`config.mk`:
```
export PLATFORM = asap7
export DESIGN_NAME = iq_burst_detector_flat
export DESIGN_NICKNAME = d
export VERILOG_FILES = /design/src/rtl/iq_burst_detector_if.sv /design/src/rtl/iq_burst_detector.sv /design/src/flat_wrapper.sv
export SDC_FILE = /design/constraint.sdc
export NUM_CORES = 1
export LEC_CHECK = 0
export ABC_AREA = 0
export BUFFER_PORTS_ARGS = -buffer_cell BUFx2_ASAP7_75t_R
export CORE_MARGIN = 1
export CORE_UTILIZATION = 30
export CORNER = BC
export CTS_BUF_LIST = BUFx4_ASAP7_75t_R BUFx8_ASAP7_75t_R BUFx16f_ASAP7_75t_R
export CTS_CLUSTER_DIAMETER = 15
export DETAILED_ROUTE_END_ITERATION = 6
export PLACE_DENSITY = 0.6
export SLEW_MARGIN = 10
export SYNTH_ARGS = -nofsm -noshare
export SYNTH_HDL_FRONTEND = slang
export SYNTH_SLANG_ARGS = --single-unit
```
`constraint.sdc`:
```
# times in ps, capacitances in fF
create_clock -name clock -period 560 [get_ports clock]
set_input_delay 84 -clock clock [delete_from_list [all_inputs] [get_ports clock]]
set_output_delay 84 -clock clock [all_outputs]
set_load 2 [all_outputs]
```
`src/rtl/iq_burst_detector_if.sv`:
```
// rtl/iq_burst_detector_if.sv - sample, threshold and detection signal bundle for iq_burst_detector
interface iq_burst_detector_if #(
  parameter int BIT_WIDTH = 16,
  parameter int IDX_WIDTH = 16
);
  logic                        strobe_in;
  logic                        clear;
  logic signed [BIT_WIDTH-1:0] i_in;
  logic signed [BIT_WIDTH-1:0] q_in;
  logic [BIT_WIDTH:0]          thresh_hi;
  logic [BIT_WIDTH:0]          thresh_lo;
  logic [BIT_WIDTH:0]          mag_out;
  logic                        mag_valid;
  logic [BIT_WIDTH:0]          avg_out;
  logic                        avg_valid;
  logic                        detect;
  logic                        done;
  logic [BIT_WIDTH:0]          peak_mag;
  logic [IDX_WIDTH-1:0]        peak_index;

  modport master (
    output strobe_in, clear, i_in, q_in, thresh_hi, thresh_lo,
    input  mag_out, mag_valid, avg_out, avg_valid, detect, done, peak_mag, peak_index
  );

  modport slave (
    input  strobe_in, clear, i_in, q_in, thresh_hi, thresh_lo,
    output mag_out, mag_valid, avg_out, avg_valid, detect, done, peak_mag, peak_index
  );
endinterface

```
`src/rtl/iq_burst_detector.sv`:
```
// rtl/iq_burst_detector.sv - IQ magnitude, window average and hysteretic burst detect FSM
// Peak magnitude/index tracking is built only when IQ_BURST_PEAK_EN is defined.
module iq_burst_detector #(
  parameter int BIT_WIDTH = 16,
  parameter int WIN_LOG2  = 4,
  parameter int HOLDOFF   = 8,
  parameter int IDX_WIDTH = 16
) (
  input logic             clock,
  input logic             reset,
  iq_burst_detector_if.slave bus
);
  localparam int MW  = BIT_WIDTH + 1;
  localparam int AW  = MW + WIN_LOG2;
  localparam int HCW = (HOLDOFF > 1) ? $clog2(HOLDOFF) : 1;

  typedef enum logic [1:0] {S_IDLE, S_ACTIVE, S_HOLDOFF} state_t;

  logic [BIT_WIDTH-1:0] a_q, a_d, b_q, b_d, mx, mn;
  logic                 s1_valid_q, s1_valid_d;
  logic [MW-1:0]        mag_q, mag_d, avg_q, avg_d;
  logic                 mag_valid_q, mag_valid_d, avg_valid_q, avg_valid_d;
  logic [AW-1:0]        acc_q, acc_d, acc_sum;
  logic [WIN_LOG2-1:0]  wcount_q, wcount_d;
  state_t               state_q, state_d;
  logic [HCW-1:0]       hcount_q, hcount_d;
  logic                 done_q, done_d;
`ifdef IQ_BURST_PEAK_EN
  logic [IDX_WIDTH-1:0] idx_q, idx_d, peak_index_q, peak_index_d;
  logic [MW-1:0]        peak_mag_q, peak_mag_d;
`endif

  // The most negative code has no positive twin, so it saturates one below.
  function automatic logic [BIT_WIDTH-1:0] abs_sat(input logic signed [BIT_WIDTH-1:0] x);
    logic [BIT_WIDTH-1:0] ux;
    ux = x;
    if (ux == {1'b1, {(BIT_WIDTH-1){1'b0}}}) return {1'b0, {(BIT_WIDTH-1){1'b1}}};
    else if (ux[BIT_WIDTH-1])                return ~ux + 1'b1;
    else                                     return ux;
  endfunction

  always_comb begin
    a_d         = a_q;
    b_d         = b_q;
    s1_valid_d  = bus.strobe_in;
    mag_d       = mag_q;
    mag_valid_d = s1_valid_q;
    acc_d       = acc_q;
    wcount_d    = wcount_q;
    avg_d       = avg_q;
    avg_valid_d = 1'b0;
    state_d     = state_q;
    hcount_d    = hcount_q;
    done_d      = 1'b0;
    mx          = (a_q >= b_q) ? a_q : b_q;
    mn          = (a_q >= b_q) ? b_q : a_q;
    acc_sum     = acc_q + AW'(mag_q);
`ifdef IQ_BURST_PEAK_EN
    idx_d        = idx_q;
    peak_mag_d   = peak_mag_q;
    peak_index_d = peak_index_q;
`endif

    if (bus.strobe_in) begin
      a_d = abs_sat(bus.i_in);
      b_d = abs_sat(bus.q_in);
    end
    if (s1_valid_q)
      mag_d = {1'b0, mx} + MW'(mn >> 2) + MW'(mn >> 3);

    if (mag_valid_q) begin
      wcount_d = wcount_q + 1'b1;
      if (wcount_q == {WIN_LOG2{1'b1}}) begin
        avg_d       = MW'(acc_sum >> WIN_LOG2);
        avg_valid_d = 1'b1;
        acc_d       = '0;
      end else begin
        acc_d = acc_sum;
      end
    end

`ifdef IQ_BURST_PEAK_EN
    if (state_q == S_ACTIVE && mag_valid_q) begin
      if (mag_q > peak_mag_q) begin
        peak_mag_d   = mag_q;
        peak_index_d = idx_q;
      end
      if (idx_q != {IDX_WIDTH{1'b1}}) idx_d = idx_q + 1'b1;
    end
`endif

    if (avg_valid_q) begin
      case (state_q)
        S_IDLE: if (avg_q >= bus.thresh_hi) begin
          state_d = S_ACTIVE;
`ifdef IQ_BURST_PEAK_EN
          idx_d        = '0;
          peak_mag_d   = '0;
          peak_index_d = '0;
`endif
        end
        S_ACTIVE: if (avg_q < bus.thresh_lo) begin
          state_d  = S_HOLDOFF;
          done_d   = 1'b1;
          hcount_d = '0;
        end
        S_HOLDOFF: begin
          if (hcount_q == HCW'(HOLDOFF - 1)) state_d = S_IDLE;
          else                               hcount_d = hcount_q + 1'b1;
        end
        default: state_d = S_IDLE;
      endcase
    end

    // Flush wins over everything but leaves the last burst's peak visible.
    if (bus.clear) begin
      s1_valid_d  = 1'b0;
      mag_valid_d = 1'b0;
      avg_valid_d = 1'b0;
      acc_d       = '0;
      wcount_d    = '0;
      state_d     = S_IDLE;
      hcount_d    = '0;
      done_d      = 1'b0;
`ifdef IQ_BURST_PEAK_EN
      idx_d = '0;
`endif
    end
  end

  always_ff @(posedge clock or negedge reset) begin
    if (!reset) begin
      a_q         <= '0;
      b_q         <= '0;
      s1_valid_q  <= 1'b0;
      mag_q       <= '0;
      mag_valid_q <= 1'b0;
      acc_q       <= '0;
      wcount_q    <= '0;
      avg_q       <= '0;
      avg_valid_q <= 1'b0;
      state_q     <= S_IDLE;
      hcount_q    <= '0;
      done_q      <= 1'b0;
`ifdef IQ_BURST_PEAK_EN
      idx_q        <= '0;
      peak_mag_q   <= '0;
      peak_index_q <= '0;
`endif
    end else begin
      a_q         <= a_d;
      b_q         <= b_d;
      s1_valid_q  <= s1_valid_d;
      mag_q       <= mag_d;
      mag_valid_q <= mag_valid_d;
      acc_q       <= acc_d;
      wcount_q    <= wcount_d;
      avg_q       <= avg_d;
      avg_valid_q <= avg_valid_d;
      state_q     <= state_d;
      hcount_q    <= hcount_d;
      done_q      <= done_d;
`ifdef IQ_BURST_PEAK_EN
      idx_q        <= idx_d;
      peak_mag_q   <= peak_mag_d;
      peak_index_q <= peak_index_d;
`endif
    end
  end

  assign bus.mag_out   = mag_q;
  assign bus.mag_valid = mag_valid_q;
  assign bus.avg_out   = avg_q;
  assign bus.avg_valid = avg_valid_q;
  assign bus.detect    = (state_q == S_ACTIVE);
  assign bus.done      = done_q;
`ifdef IQ_BURST_PEAK_EN
  assign bus.peak_mag   = peak_mag_q;
  assign bus.peak_index = peak_index_q;
`else
  assign bus.peak_mag   = '0;
  assign bus.peak_index = {IDX_WIDTH{1'b0}};
`endif
endmodule

```
`src/flat_wrapper.sv`:
```
// flat-port wrapper written by rule: the top's interface ports become plain ports
module iq_burst_detector_flat 
#(
  parameter int BIT_WIDTH = 16,
  parameter int WIN_LOG2  = 4,
  parameter int HOLDOFF   = 8,
  parameter int IDX_WIDTH = 16
)
  (clock, reset, bus_strobe_in, bus_clear, bus_i_in, bus_q_in, bus_thresh_hi, bus_thresh_lo, bus_mag_out, bus_mag_valid, bus_avg_out, bus_avg_valid, bus_detect, bus_done, bus_peak_mag, bus_peak_index);
  iq_burst_detector_if #(.BIT_WIDTH(BIT_WIDTH), .IDX_WIDTH(IDX_WIDTH)) bus_i ();
  input logic clock;
  input logic reset;
  input wire logic [$bits(bus_i.strobe_in)-1:0] bus_strobe_in;
  input wire logic [$bits(bus_i.clear)-1:0] bus_clear;
  input wire logic [$bits(bus_i.i_in)-1:0] bus_i_in;
  input wire logic [$bits(bus_i.q_in)-1:0] bus_q_in;
  input wire logic [$bits(bus_i.thresh_hi)-1:0] bus_thresh_hi;
  input wire logic [$bits(bus_i.thresh_lo)-1:0] bus_thresh_lo;
  output wire logic [$bits(bus_i.mag_out)-1:0] bus_mag_out;
  output wire logic [$bits(bus_i.mag_valid)-1:0] bus_mag_valid;
  output wire logic [$bits(bus_i.avg_out)-1:0] bus_avg_out;
  output wire logic [$bits(bus_i.avg_valid)-1:0] bus_avg_valid;
  output wire logic [$bits(bus_i.detect)-1:0] bus_detect;
  output wire logic [$bits(bus_i.done)-1:0] bus_done;
  output wire logic [$bits(bus_i.peak_mag)-1:0] bus_peak_mag;
  output wire logic [$bits(bus_i.peak_index)-1:0] bus_peak_index;
  assign bus_i.strobe_in = bus_strobe_in;
  assign bus_i.clear = bus_clear;
  assign bus_i.i_in = bus_i_in;
  assign bus_i.q_in = bus_q_in;
  assign bus_i.thresh_hi = bus_thresh_hi;
  assign bus_i.thresh_lo = bus_thresh_lo;
  assign bus_mag_out = bus_i.mag_out;
  assign bus_mag_valid = bus_i.mag_valid;
  assign bus_avg_out = bus_i.avg_out;
  assign bus_avg_valid = bus_i.avg_valid;
  assign bus_detect = bus_i.detect;
  assign bus_done = bus_i.done;
  assign bus_peak_mag = bus_i.peak_mag;
  assign bus_peak_index = bus_i.peak_index;
  iq_burst_detector #(.BIT_WIDTH(BIT_WIDTH), .WIN_LOG2(WIN_LOG2), .HOLDOFF(HOLDOFF), .IDX_WIDTH(IDX_WIDTH)) u_core (.clock(clock), .reset(reset), .bus(bus_i));
endmodule
```
==> summary by stage, run 1 <==
Global routing
The pin count of the biggest net entering global routing is 57. The sum of overflow across all layers after global routing is 0. The first-pass GRT wire length is 3690 microns. The global router's overall resource usage is 5.75%. The number of global-route vias before repair came to 7,715.

Critical path
The startpoint identified for the worst register-to-register timing path is u_core.b_q[14]. The sort of element at the start of the critical path is a flop. The maximum fanout count along the critical path is 27. The type of element capturing the critical path is a flop. The timing startpoint of the critical path is u_core.b_q[14].

The number of cells on the worst reg-to-reg path is 19. In this run the critical register-to-register path is captured at u_core.bus.mag_out[14]. The longest individual stage delay on the worst path is 56 ps. Walking the worst path, the cells encountered are OR2x2 > INVx5 > OA211x2 > AND4x2 > INVx2 > OA21x2 > BUFx6f > OA21x2 > FAx1 > BUFx3 > OA22x2 > AO32x1 > OA21x2 > OAI21x1 > AO21x1 > AOI221x1 > OR5x1 > AO22x1 > OR3x2. For flop-to-flop paths, the worst setup slack is 23 ps.

Data arrives at the worst endpoint at 585 ps. Data on the critical path is required at its endpoint by 608 ps. The worst setup path endpoint is u_core.bus.mag_out[14]. The largest individual stage delay along the critical path comes from the cell FAx1_ASAP7_75t_R. The most numerous cell type found on the critical path is OA21x2_ASAP7_75t_R. The worst setup path category is reg -> reg.

Synth
For this run, asynchronously set or reset flops after synthesis account for 100%. In the post-synthesis netlist, the biggest area contributors are DFFASRHQNx1_ASAP7_75t_R, XNOR2x2_ASAP7_75t_R, OA21x2_ASAP7_75t_R. In the synthesized netlist the dominant register cell turns out to be DFFASRHQNx1_ASAP7_75t_R.

The netlist area before placement is 119 sq um. The number of warnings reported in the yosys synthesis log is 1. Of all cell types, the one taking the most synthesized area is DFFASRHQNx1_ASAP7_75t_R. The post-synthesis cell count is 894.

After synthesis, the largest area contributor takes up 30.8% of total cell area. The synthesis-stage register bit count is 97. The mean instance size in the synthesized netlist is 0.134 sq um. The number of distinct library cells after synthesis is 46.

The sequential area share after synthesis is 30.8%.

Cells and area
The final layout contains 1,168 nets. In the layout the commonest cells are INVx1_ASAP7_75t_R, BUFx2_ASAP7_75t_R, DFFASRHQNx1_ASAP7_75t_R, TIEHIx1_ASAP7_75t_R, OA21x2_ASAP7_75t_R. The antenna diode instance count is 0. The post-route netlist has 39.0% of its cells at a drive strength greater than 1. The filler-free cell count of the finished design is 1,232. The most common cell after layout, fill and taps aside is INVx1_ASAP7_75t_R.

Relative to the synthesized area, the layout overhead comes to 12.8%.

Route
The detailed-routing iteration count for the pre-antenna-repair pass is 4. The post-detailed-routing wire length is 2300 microns. The detail route stage leaves a number of antenna-violating nets equal to 0. The via count is 8,329. The number of vias per cell is 6.76. Dividing the detail-routed wire length by the instance count gives 1.87 microns. In the routed design, unresolved DRC markers number 0. The violation count after the first detailed-route iteration is 138.

Floorplanning
The horizontal extent of the die is 22.0 microns. The die covers 482 sq um. The total area inside the core boundary comes to 393 sq um. Pin placement for this block handled 141 I/O pins.

The initial core utilization is 30.4%. The site row count is 73. The floorplan step set the die height to 22.0 microns.

Timing
For the pin with the worst max-slew slack, the measured transition is 200 ps. Static timing analysis puts the maximum clock frequency at 1860 MHz. The final period utilization is 95.9%. The final count of hold timing violations is 0. The worst pin sits at a relative slew slack of 37.6%. The total of endpoints with negative setup slack in the final report is 0. The clock period could shrink to 537 ps.

The total count of max-transition violations in the final report is 0. Setup repair after global routing left no endpoint under its margin. The worst clock skew is 5.35 ps.

The setup total negative slack is 0 ps.

Clock network
The root buffer cell is BUFx4_ASAP7_75t_R. Clock-pin slew was measured on the worst setup and hold paths at 24 ps. The number of clock buffers added by TritonCTS is 9. Hold repair after CTS inserted 0 buffers. No sink is reached through more buffers than the 2 on the longest clock path. The H-tree was split into 3 levels. The insertion delay to the later sink of the worst-skew pair is 53 ps. TritonCTS built the clock tree. CTS saw 97 sinks.

Power and ir drop
The design draws 1.41 mW. Summed over all cells, the static leakage comes to 73.2 nW. The worst-case IR drop observed on VDD is 2.93 mV. The cell area power density is 10,400 mW/mm^2.

Placement
The routability congestion estimate from global placement is 0.549. The HPWL after detailed placement is 1860 microns. The number of port buffers is 106. Including well taps, the total number of placed cells is 1,209.

Job
The tool flagged a number of max-cap violations equal to 0.

Worst hold path
The tightest min-delay check is of the reg -> reg type. Counting instances, the worst hold path has a depth of 1.

Run status
The flow ran to the end, and the final reports show no timing, DRC or antenna violations.
==> layer usage <==
layer / GRT usage, % / wire, microns
M7: 0 / 0
M2: 13.9 / 974
M3: 11.2 / 1110
M4: 1.85 / 172
M5: 1.01 / 45
M6: 0 / 0
==> logic make-up after synthesis <==
kind of cell             after synthesis  synth area share (%)
AND/OR/NAND/NOR                      217                  16.4
XOR/XNOR                              80                  10.7
AO/OA/AOI/OAI                        277                  28.1
flip-flops                            97                  30.8
other                                  2                0.0732
buffers and inverters                182                  8.58
adder cells (fa/ha/maj)               39                  5.32
==> state kept, by name, indices dropped and copies added, names as in the netlist <==
register	cells
u_core.bus.mag_valid	1
u_core.s1_valid_q	1
u_core.bus.avg_out	17
u_core.wcount_q	4
u_core.b_q	15
u_core.state_q	2
u_core.a_q	15
u_core.acc_q	21
u_core.bus.done	1
u_core.bus.mag_out	16
u_core.bus.avg_valid	1
u_core.hcount_q	3
==> worst max-delay path: cells and delay by family, from the launching register on <==
| family | cells | cell delay, ps |
|---|---|---|
| AO/OA/AOI/OAI | 10 | 224 |
| adder cells (fa/ha/maj) | 1 | 56 |
| buffers and inverters | 4 | 70 |
| flip-flops | 1 | 48 |
| AND/OR/NAND/NOR | 4 | 127 |
==> Yosys cell counts (22+ instances only) <==
master	number
OA21x2_ASAP7_75t_R	78
INVx1_ASAP7_75t_R	107
BUFx2_ASAP7_75t_R	71
DFFASRHQNx1_ASAP7_75t_R	97
OR3x1_ASAP7_75t_R	32
AND2x2_ASAP7_75t_R	44
MAJx2_ASAP7_75t_R	22
AOI22x1_ASAP7_75t_R	36
OAI21x1_ASAP7_75t_R	27
NAND2x1_ASAP7_75t_R	59
XNOR2x2_ASAP7_75t_R	66
AO21x1_ASAP7_75t_R	41
==> layout make-up <==
cell class | instances | area [sq um]
Clock buffer | 9 | 0.919
Clock inverter | 7 | 0.846
Fill cell | 1936 | 258
Inverter | 109 | 4.84
Multi-Input combinational cell | 613 | 72.4
Sequential cell | 97 | 36.8
Tap cell | 146 | 4.26
Tie cell | 131 | 5.73
Timing Repair Buffer | 120 | 9.07
==> where the power goes <==
part           total [mW]  internal (mW)  switching (mW)
clock network       0.146         0.0476          0.0980
logic               0.944          0.495           0.449
registers           0.317          0.255          0.0623
==> per-stage QoR <==
step | worst slack [ps] | utilization, % | hold WS (ps) | area [sq um]
2_1_floorplan | 7.84 | - | 36.9 | 125
3_3_place_gp | 15.6 | 33.7 | 37.9 | 132
3_5_place_dp | 6.69 | 33.7 | 38.2 | 132
4_1_cts | 3.60 | 34.2 | 38.5 | 134
5_1_grt | 0.944 | 34.3 | 39.7 | 135
6_report | 22.9 | 34.3 | 38.3 | 135
==> repair_timing <==
action,CTS,global route
endpoints found under the hold margin,0,0
setup buffers,0,7
endpoints found under the setup margin,0,3
gates resized for setup,0,0
==> how the worst min path moves through the flow <==
stage,start,endpoint,slack (ps)
floorplan,u_core.acc_q[17],u_core.acc_q[17],37
global placement,u_core.acc_q[17],u_core.acc_q[17],38
detailed placement,u_core.acc_q[17],u_core.acc_q[17],38
CTS,u_core.acc_q[17],u_core.acc_q[17],39
global route,u_core.a_q[0],u_core.a_q[0],40
finish,u_core.acc_q[17],u_core.acc_q[17],38
No activity file was read; power rests on OpenSTA's default activity.
==> run 2: changes to the inputs <==
--- a/config.mk
+++ b/config.mk
@@ -8,12 +8,12 @@
 export ABC_AREA = 0
 export BUFFER_PORTS_ARGS = -buffer_cell BUFx2_ASAP7_75t_R
 export CORE_MARGIN = 1
-export CORE_UTILIZATION = 30
+export CORE_UTILIZATION = 53
 export CORNER = BC
 export CTS_BUF_LIST = BUFx4_ASAP7_75t_R BUFx8_ASAP7_75t_R BUFx16f_ASAP7_75t_R
 export CTS_CLUSTER_DIAMETER = 15
 export DETAILED_ROUTE_END_ITERATION = 6
-export PLACE_DENSITY = 0.6
+export PLACE_DENSITY = 0.88
 export SLEW_MARGIN = 10
 export SYNTH_ARGS = -nofsm -noshare
 export SYNTH_HDL_FRONTEND = slang
==> run 2 against run 1 <==
  * Global-route usage is 3.4 points higher
  * Critical path depth is 1 higher
  * Clock skew is 0.60 ps lower
  * Worst setup slack worse by 1.1 ps
  * Clock power is 9.6% higher
  * Sequential share of layout area hardly changed
  * Hold slack better by 0.57 ps
  * Core utilization is 26 points higher
  * First-iteration DRC count is 81% higher
  * Critical path type unchanged
==> summary by stage, run 2 (same netlist as run 1, synthesis figures left out) <==
Run status
The flow ran to the end, and the final reports show no timing, DRC or antenna violations.

Floorplanning
The site row count is 55 (-25%). The vertical extent of the die is 17.0 microns (-23%). The core footprint was 222 sq um (-43%). The initial core utilization is 53.8% (+23 points). The area of the die is 289 sq um (-40%). The number of placed I/O pins is 141 (unchanged). The horizontal extent of the die is 17.0 microns (-23%).

Cells and area
The register with the most flip-flops in the final layout is u_core.acc_q. The total non-filler cell area in the finished layout was 135 sq um (-0.15%). The final net count came to 1,172 (+0.34%). The proportion of layout cells with a drive suffix above 1 is 39.3% (+0.22 points). The post-layout utilization of the core is 60.6% (+26 points).

Leaving out fill and tap cells, the most frequent cells in the layout are INVx1_ASAP7_75t_R, BUFx2_ASAP7_75t_R, DFFASRHQNx1_ASAP7_75t_R, TIEHIx1_ASAP7_75t_R, OA21x2_ASAP7_75t_R. The library cell used most frequently in the layout, excluding fill and tap cells, is INVx1_ASAP7_75t_R. The flip-flop count of the largest register after layout is 21 (unchanged).

The antenna diode instance count is 0 (unchanged). From synthesis to final layout, the design area changed by 12.7%.

Route
The remaining routing DRC violations is 0 (unchanged). The mean routed wirelength per cell was 1.80 microns (-3.4%). The number of vias per cell is 7.08 (+4.7%). The via count is 8,497 (+2.0%). The M4 layer wire length in the routed design is 228 microns (+33%).

The routed length on M3 is 1170 microns (+5.5%). The detailed-routing iteration count for the pre-antenna-repair pass is 4 (unchanged). The post-detailed-routing wire length came to 2160 microns (-6.0%). The post-detailed-route count of antenna-violating nets is 0 (unchanged). The violation count after the first detailed-route iteration is 250 (+81%). The M2 wire length came to 706 microns (-28%).

Power and ir drop
The worst vdd rail ir drop is 3.60 mV (+23%). The cell area power density was 10,600 mW/mm^2 (+1.5%). The leakage component of the power is 73.7 nW (+0.72%).

Global routing
The number of global-route vias before repair is 7,856 (+1.8%). The first-pass GRT wire length was 3550 microns (-3.8%). The pin count of the biggest net entering global routing is 55 (-3.5%).

The sum of overflow across all layers after global routing is 0 (unchanged). The global router's overall resource usage is 9.13% (+3.4 points).

Critical path
The worst register-to-register path ends at u_core.bus.mag_out[13]. The critical path starts at u_core.b_q[14]. The critical path is of the reg -> reg type.

The data arrival time of the critical path is 583 ps (-2 ps). The worst setup slack for register-to-register paths is 22 ps (about the same). In this run the worst setup path terminates at u_core.bus.mag_out[13]. The endpoint required time on the critical path is 605 ps (-3 ps). The start of the worst register-to-register path is u_core.b_q[14].

The type of element capturing the critical path is a flop. The worst reg-to-reg path cell count was 20 (+1). The maximum fanout count along the critical path is 7 (-74%).

The sort of element at the start of the critical path is a flop.

Timing
The actual slew at the worst max-slew pin came to 192 ps (-8.12 ps). The minimum clock period is 538 ps (+1.07 ps). The maximum achievable frequency was 1860 MHz (-0.20%). The final period utilization is 96.1% (+0.19 points). The total of endpoints with negative setup slack in the final report came to 0 (unchanged). The smallest hold slack is 38.9 ps (+0.573 ps). The worst clock skew came to 4.75 ps (-0.603 ps).

The remaining max-slew budget at the tightest pin is 40.2% (+2.5 points). The total count of max-transition violations in the final report is 0 (unchanged). The setup total negative slack is 0 ps (unchanged). Setup repair after global routing left no endpoint under its margin.

The final count of hold timing violations is 0 (unchanged). The setup slack after layout is 21.8 ps (-1.07 ps).

Clock network
The CTS buffer count came to 9 (unchanged). The buffer depth of the longest clock path was 2 (unchanged). The insertion delay to the later sink of the worst-skew pair was 52 ps (-2 ps). TritonCTS built the clock tree. The tree is rooted in a BUFx4_ASAP7_75t_R.

The depth of the CTS H-tree is 3 (unchanged). The count of cells resized by post-cts repair is 0 (unchanged). The count of hold buffers inserted by post-cts repair is 0 (unchanged). The clock slew seen by the registers of the worst setup and hold paths is 25 ps (about the same). The number of clock sinks came to 97 (unchanged).

Placement
The number of port buffers is 106 (unchanged). The cell area after placement is 131 sq um (-0.84%). The routability congestion estimate from global placement is 0.587 (+6.9%).

The estimated wirelength of the detail-placed design came to 1760 microns (-5.1%). The pre-CTS setup slack is 6.10 ps (-0.590 ps).

Job
The number of maximum-capacitance constraint violations is 0 (unchanged).

Worst hold path
The min-delay analysis places its worst path in the category reg -> reg.
## run 2: per-stage QoR
step                power (mW)  std cells
detailed placement        1.25       1173
global placement          1.24       1173
global route              1.48       1200
floorplan                 1.15       1023
finish                    1.42       1200
CTS                       1.41       1189
## run 2: layout make-up
cell class	instances	area [sq um]
inverters	109	4.84
flip-flops and latches	97	36.8
fillers	1104	87.5
multi-input cells	614	72.5
clock buffers	11	1.27
clock inverters	5	0.977
tie cells	131	5.73
repair buffers	123	9.33
well taps	110	3.21
## run 2: critical path: stages, from the launching register on
cell and delay (ps):
DFFASRHQNx1_ASAP7_75t_R 47, OR2x2_ASAP7_75t_R 31, INVx5_ASAP7_75t_R 13, OA211x2_ASAP7_75t_R 27, AND4x2_ASAP7_75t_R 37, INVx2_ASAP7_75t_R 10
OA21x2_ASAP7_75t_R 27, NAND2x1_ASAP7_75t_R 11, OA21x2_ASAP7_75t_R 22, FAx1_ASAP7_75t_R 53, INVx1_ASAP7_75t_R 17, FAx1_ASAP7_75t_R 32
AOI22x1_ASAP7_75t_R 19, AO221x1_ASAP7_75t_R 30, AO221x1_ASAP7_75t_R 28, AO222x2_ASAP7_75t_R 32, NAND2x1_ASAP7_75t_R 14, AND2x2_ASAP7_75t_R 18
OR4x1_ASAP7_75t_R 17, AND5x1_ASAP7_75t_R 32, NOR3x1_ASAP7_75t_R 11
## run 2: how the worst min path moves through the flow
stage                startpoint               end  slack [ps]  cells after the start
4_1_cts           u_core.a_q[0]     u_core.a_q[0]          39                      1
5_1_grt           u_core.a_q[8]     u_core.a_q[8]          40                      1
6_report          u_core.a_q[0]     u_core.a_q[0]          39                      1
2_1_floorplan  u_core.acc_q[17]  u_core.acc_q[17]          37                      1
3_5_place_dp      u_core.a_q[0]     u_core.a_q[0]          39                      1
3_3_place_gp   u_core.acc_q[17]  u_core.acc_q[17]          38                      1
## run 2: timing repair
item	in CTS	in global routing
setup endpoints to repair	0	3
endpoints found under the hold margin	0	0
setup buffers	0	10
## run 2: layer usage
metal  track usage (%)  part of all wire (%)
M2                19.3                    33
M3                20.3                    54
M4                2.43                    11
M5                2.17                   2.8
M6                   0                     0
M7                   0                     0
## run 2: power breakdown
part | switching, mW | total [mW] | internal, mW
clock network | 0.0976 | 0.160 | 0.0629
registers | 0.0630 | 0.318 | 0.255
logic | 0.449 | 0.947 | 0.498
==> run 3: changes to the inputs <==
--- a/config.mk
+++ b/config.mk
@@ -5,7 +5,7 @@
 export SDC_FILE = /design/constraint.sdc
 export NUM_CORES = 1
 export LEC_CHECK = 0
-export ABC_AREA = 0
+export ABC_AREA = 1
 export BUFFER_PORTS_ARGS = -buffer_cell BUFx2_ASAP7_75t_R
 export CORE_MARGIN = 1
 export CORE_UTILIZATION = 53
==> run 3 against run 2 <==
  * Worst setup slack improved by 4.8 ps
  * Sequential share of layout area decreased by 0.78 points
  * Hold slack got worse by 0.51 ps
  * Final cell count increased by 9.8%
  * Flip-flop and latch count unchanged
  * Sequential power decreased by 5%
  * Core utilization decreased by 0.84 points
  * Total power decreased by 5.2%
  * Register-to-register slack improved by 5 ps
  * Global-route usage increased by 0.058 points
  * Via count increased by 2.5%
  * Area after synthesis increased by 5.3%
  * Critical endpoint unchanged
  * Highest routed layer unchanged
==> summary by stage, run 3 <==
Run status
The flow ran to the end, and the final reports show no timing, DRC or antenna violations.

Worst hold path
The launch point of the worst hold path is u_core.hcount_q[2]. The min-delay analysis places its worst path in the category reg -> reg. The path with the worst hold slack has its endpoint at u_core.hcount_q[2]. The cell count of the worst hold path is 1 (unchanged).

Global routing
The global router's overall resource usage is 9.19% (+0.058 points). The sum of overflow across all layers after global routing came to 0 (unchanged). The pin count of the biggest net entering global routing came to 64 (+16%). The number of global-route vias before repair is 8,298 (+5.6%). The first-pass GRT wire length is 3730 microns (+5.0%).

Timing
The final period utilization came to 95.3% (-0.86 points). The worst clock skew came to 3.95 ps (-0.803 ps). The setup slack after layout is 26.6 ps (+4.80 ps). The setup total negative slack is 0 ps (unchanged). The minimum clock period was 533 ps (-4.80 ps). Setup repair after global routing left no endpoint under its margin. The remaining max-slew budget at the tightest pin is 47.4% (+7.2 points).

The maximum achievable frequency came to 1870 MHz (+0.90%). The total of endpoints with negative setup slack in the final report is 0 (unchanged). The actual slew at the worst max-slew pin was 168 ps (-23.0 ps). The smallest hold slack is 38.4 ps (-0.507 ps). The final count of hold timing violations is 0 (unchanged). The total count of max-transition violations in the final report is 0 (unchanged).

Critical path
The slowest stage of the critical path belongs to the cell DFFASRHQNx1_ASAP7_75t_R. The longest individual stage delay on the worst path was 66 ps (+12 ps). Among cell families on the critical path, the largest total delay comes from compound AO/OA/AOI/OAI gates. The endpoint identified for the worst register-to-register timing path is u_core.bus.mag_out[13]. The worst reg-to-reg path cell count is 21 (+5.0%). The worst setup slack for register-to-register paths is 27 ps (+5 ps). The logic depth of the worst path, buffers included was 21 (+5.0%). The endpoint required time on the critical path is 596 ps (-9 ps). STA classifies the critical path endpoint as a flop. The worst setup path is launched from a flop. The data arrival time of the critical path is 570 ps (-14 ps).

The number of buffers and inverters on the critical path was 3 (unchanged). The critical path is of the reg -> reg type. The startpoint identified for the worst register-to-register timing path is u_core.a_q[11]. The maximum fanout count along the critical path came to 25 (+18).

In this design, the critical path's most frequently occurring cell is OAI21x1_ASAP7_75t_R. The critical path goes through XOR2x1 > NOR2x2 > INVx2 > OAI21x1 > AOI21x1 > OAI21x1 > BUFx3 > AO21x1 > FAx1 > XNOR2x2 > NOR2x1 > OA21x2 > AND2x2 > OA21x2 > AND2x2 > OAI21x1 > INVx1 > OAI21x1 > NAND2x1 > NOR2x1 > OAI21x1.

Clock network
The number of buffers inserted by post-CTS setup repair is 0 (unchanged). The clock slew seen by the registers of the worst setup and hold paths was 22 ps (-3 ps). The root buffer cell is BUFx4_ASAP7_75t_R. The TritonCTS clock tree is built. The buffer depth of the longest clock path is 2 (unchanged).

The count of cells resized by post-cts repair is 0 (unchanged). The depth of the CTS H-tree is 3 (unchanged). The insertion delay to the later sink of the worst-skew pair was 51 ps (about the same).

The CTS buffer count is 9 (unchanged). The count of hold buffers inserted by post-cts repair is 0 (unchanged). The number of clock sinks is 97 (unchanged).

Synth
The number of warnings reported in the yosys synthesis log is 1 (unchanged). The netlist area before placement is 126 sq um (+5.3%). The number of distinct library cells after synthesis is 44 (-4.3%). The prevailing post-synth register cell is DFFASRHQNx1_ASAP7_75t_R. The mean instance size in the synthesized netlist is 0.123 sq um (-8.2%).

The leading cell type by number of instances after synthesis is INVx1_ASAP7_75t_R. The share of the synthesized area in the top cell type is 29.2% (-1.6 points). The fraction of registers with async set/reset is 100% (unchanged). The sequential area share after synthesis is 29.2% (-1.6 points). Of all cell types, the one taking the most synthesized area is DFFASRHQNx1_ASAP7_75t_R.

The post-synthesis cell count is 1,026 (+15%). After synthesis, the cell types taking the most area are DFFASRHQNx1_ASAP7_75t_R, NOR2x1_ASAP7_75t_R, XOR2x2_ASAP7_75t_R. The synthesis-stage register bit count was 97 (unchanged).

By count the netlist is led by INVx1_ASAP7_75t_R, NOR2x1_ASAP7_75t_R, DFFASRHQNx1_ASAP7_75t_R.

Cells and area
The proportion of layout cells with a drive suffix above 1 was 22.9% (-16 points). The most common cell after layout, fill and taps aside is INVx1_ASAP7_75t_R. In the layout the commonest cells are INVx1_ASAP7_75t_R, NOR2x1_ASAP7_75t_R, BUFx2_ASAP7_75t_R.

Ranked by flip-flop count, first place goes to u_core.acc_q. The total non-filler cell area in the finished layout is 139 sq um (+2.9%). The final net count came to 1,290 (+10%). The flip-flop count of the largest register after layout was 21 (unchanged). The area growth from synthesis to layout is 10.1%.

The antenna diode instance count is 0 (unchanged).

Floorplanning
The initial core utilization was 54.3% (+0.49 points). The horizontal extent of the die is 17.4 microns (+2.3%). The area of the die is 303 sq um (+4.7%). The vertical extent of the die is 17.4 microns (+2.3%). The site row count came to 56 (+1.8%). The core footprint is 232 sq um (+4.4%).

The number of placed I/O pins was 141 (unchanged).

Route
The post-detailed-routing wire length is 2230 microns (+3.0%). The violation count after the first detailed-route iteration is 204 (-18%). The post-detailed-route count of antenna-violating nets was 0 (unchanged).

The detailed-routing iteration count for the pre-antenna-repair pass is 4 (unchanged). The number of vias per cell is 6.61 (-6.6%). The remaining routing DRC violations is 0 (unchanged). The via count is 8,712 (+2.5%). The mean routed wirelength per cell was 1.69 microns (-6.3%).

Power and ir drop
The switching part of the total power is 46.9% (+4.1 points). The cell area power density was 9750 mW/mm^2 (-7.9%). The power share of the clock group is 10.6% (-0.7 points). The combinational fraction of design power is 67.0% (+0.6 points). The worst vdd rail ir drop is 3.91 mV (+8.3%). The leakage component of the power is 72.6 nW (-1.5%).

The net switching component of the power is 633 uW (+3.9%). The part of the total power dissipated in sequential elements is 22.3% (about the same). The internal cell power was 718 uW (-12%).

Placement
The cell area after placement is 137 sq um (+4.2%). The number of port buffers is 106 (unchanged). The estimated wirelength of the detail-placed design is 1890 microns (+7.5%). The routability congestion estimate from global placement is 0.584 (-0.63%).

The pre-CTS setup slack is 32.1 ps (+26.0 ps).

Job
The number of maximum-capacitance constraint violations is 0 (unchanged).
## run 3: changes by cell type after synthesis, moves of 41 or more
cell / change
INVx1_ASAP7_75t_R: +70
XOR2x2_ASAP7_75t_R: +41
OA21x2_ASAP7_75t_R: -59
NOR2x1_ASAP7_75t_R: +123
AO21x1_ASAP7_75t_R: +42
XNOR2x2_ASAP7_75t_R: -53
## run 3: per-stage QoR
stage               utilization, %  cells  power (mW)
floorplan                        -   1155        1.12
global placement              59.0   1304        1.20
detailed placement            59.0   1304        1.22
CTS                           59.8   1318        1.36
global route                  59.8   1318        1.41
finish                        59.8   1318        1.35
## run 3: worst max-delay path by stage
stage | from | endpoint | slack [ps]
after floorplan | u_core.a_q[5] | u_core.bus.mag_out[13] | 69
after global placement | u_core.a_q[11] | u_core.bus.mag_out[13] | 41
after detailed placement | u_core.a_q[11] | u_core.bus.mag_out[13] | 32
after CTS | u_core.a_q[11] | u_core.bus.mag_out[13] | 28
after global routing | u_core.a_q[11] | u_core.bus.mag_out[13] | 5
final | u_core.a_q[11] | u_core.bus.mag_out[13] | 27
## run 3: layout make-up
cell class | count | area, sq um
sequential | 97 | 36.8
clock inverter | 3 | 0.525
tie | 131 | 5.73
clock buffer | 11 | 1.20
fill | 1195 | 93.3
inverter | 183 | 8.12
multi-input combinational | 671 | 74.9
tap | 112 | 3.27
timing repair buffer | 110 | 8.08
## run 3: logic make-up after synthesis
logic type / share of synthesized area (%)
AO/OA/AOI/OAI: 23.9
XOR/XNOR: 9.64
adder cells (fa/ha/maj): 3.17
buffers and inverters: 11.2
flip-flops: 29.2
other: 0.0695
AND/OR/NAND/NOR: 22.8
## run 3: routing by layer
metal | up-vias | track usage, % | wire [microns] | part of all wire (%)
M1 | 3432 | - | - | -
M2 | 4713 | 19.4 | 745 | 33
M3 | 487 | 20.5 | 1210 | 54
M4 | 80 | 2.43 | 213 | 9.6
M5 | 0 | 2.10 | 64 | 2.9
M6 | 0 | 0 | 0 | 0
M7 | - | 0 | 0 | 0
## run 3: worst register-to-register path: stages (launching register included)
cell                     delay, ps
DFFASRHQNx1_ASAP7_75t_R         66
XOR2x1_ASAP7_75t_R              26
NOR2x2_ASAP7_75t_R              17
INVx2_ASAP7_75t_R                8
OAI21x1_ASAP7_75t_R              8
AOI21x1_ASAP7_75t_R             23
OAI21x1_ASAP7_75t_R             43
BUFx3_ASAP7_75t_R               44
AO21x1_ASAP7_75t_R              31
FAx1_ASAP7_75t_R                61
XNOR2x2_ASAP7_75t_R             36
NOR2x1_ASAP7_75t_R              11
OA21x2_ASAP7_75t_R              20
AND2x2_ASAP7_75t_R              16
OA21x2_ASAP7_75t_R              20
AND2x2_ASAP7_75t_R              18
OAI21x1_ASAP7_75t_R             13
INVx1_ASAP7_75t_R               12
OAI21x1_ASAP7_75t_R             10
NAND2x1_ASAP7_75t_R             14
NOR2x1_ASAP7_75t_R              11
OAI21x1_ASAP7_75t_R             10
## run 3: power groups by stage
| stage | clock network, mW | registers [mW] | logic (mW) |
|---|---|---|---|
| after CTS | 0.145 | 0.302 | 0.909 |
| final | 0.144 | 0.302 | 0.906 |
| after detailed placement | 0 | 0.308 | 0.908 |
| after global placement | 0 | 0.306 | 0.895 |
| after global routing | 0.153 | 0.305 | 0.951 |
| after floorplan | 0 | 0.292 | 0.824 |
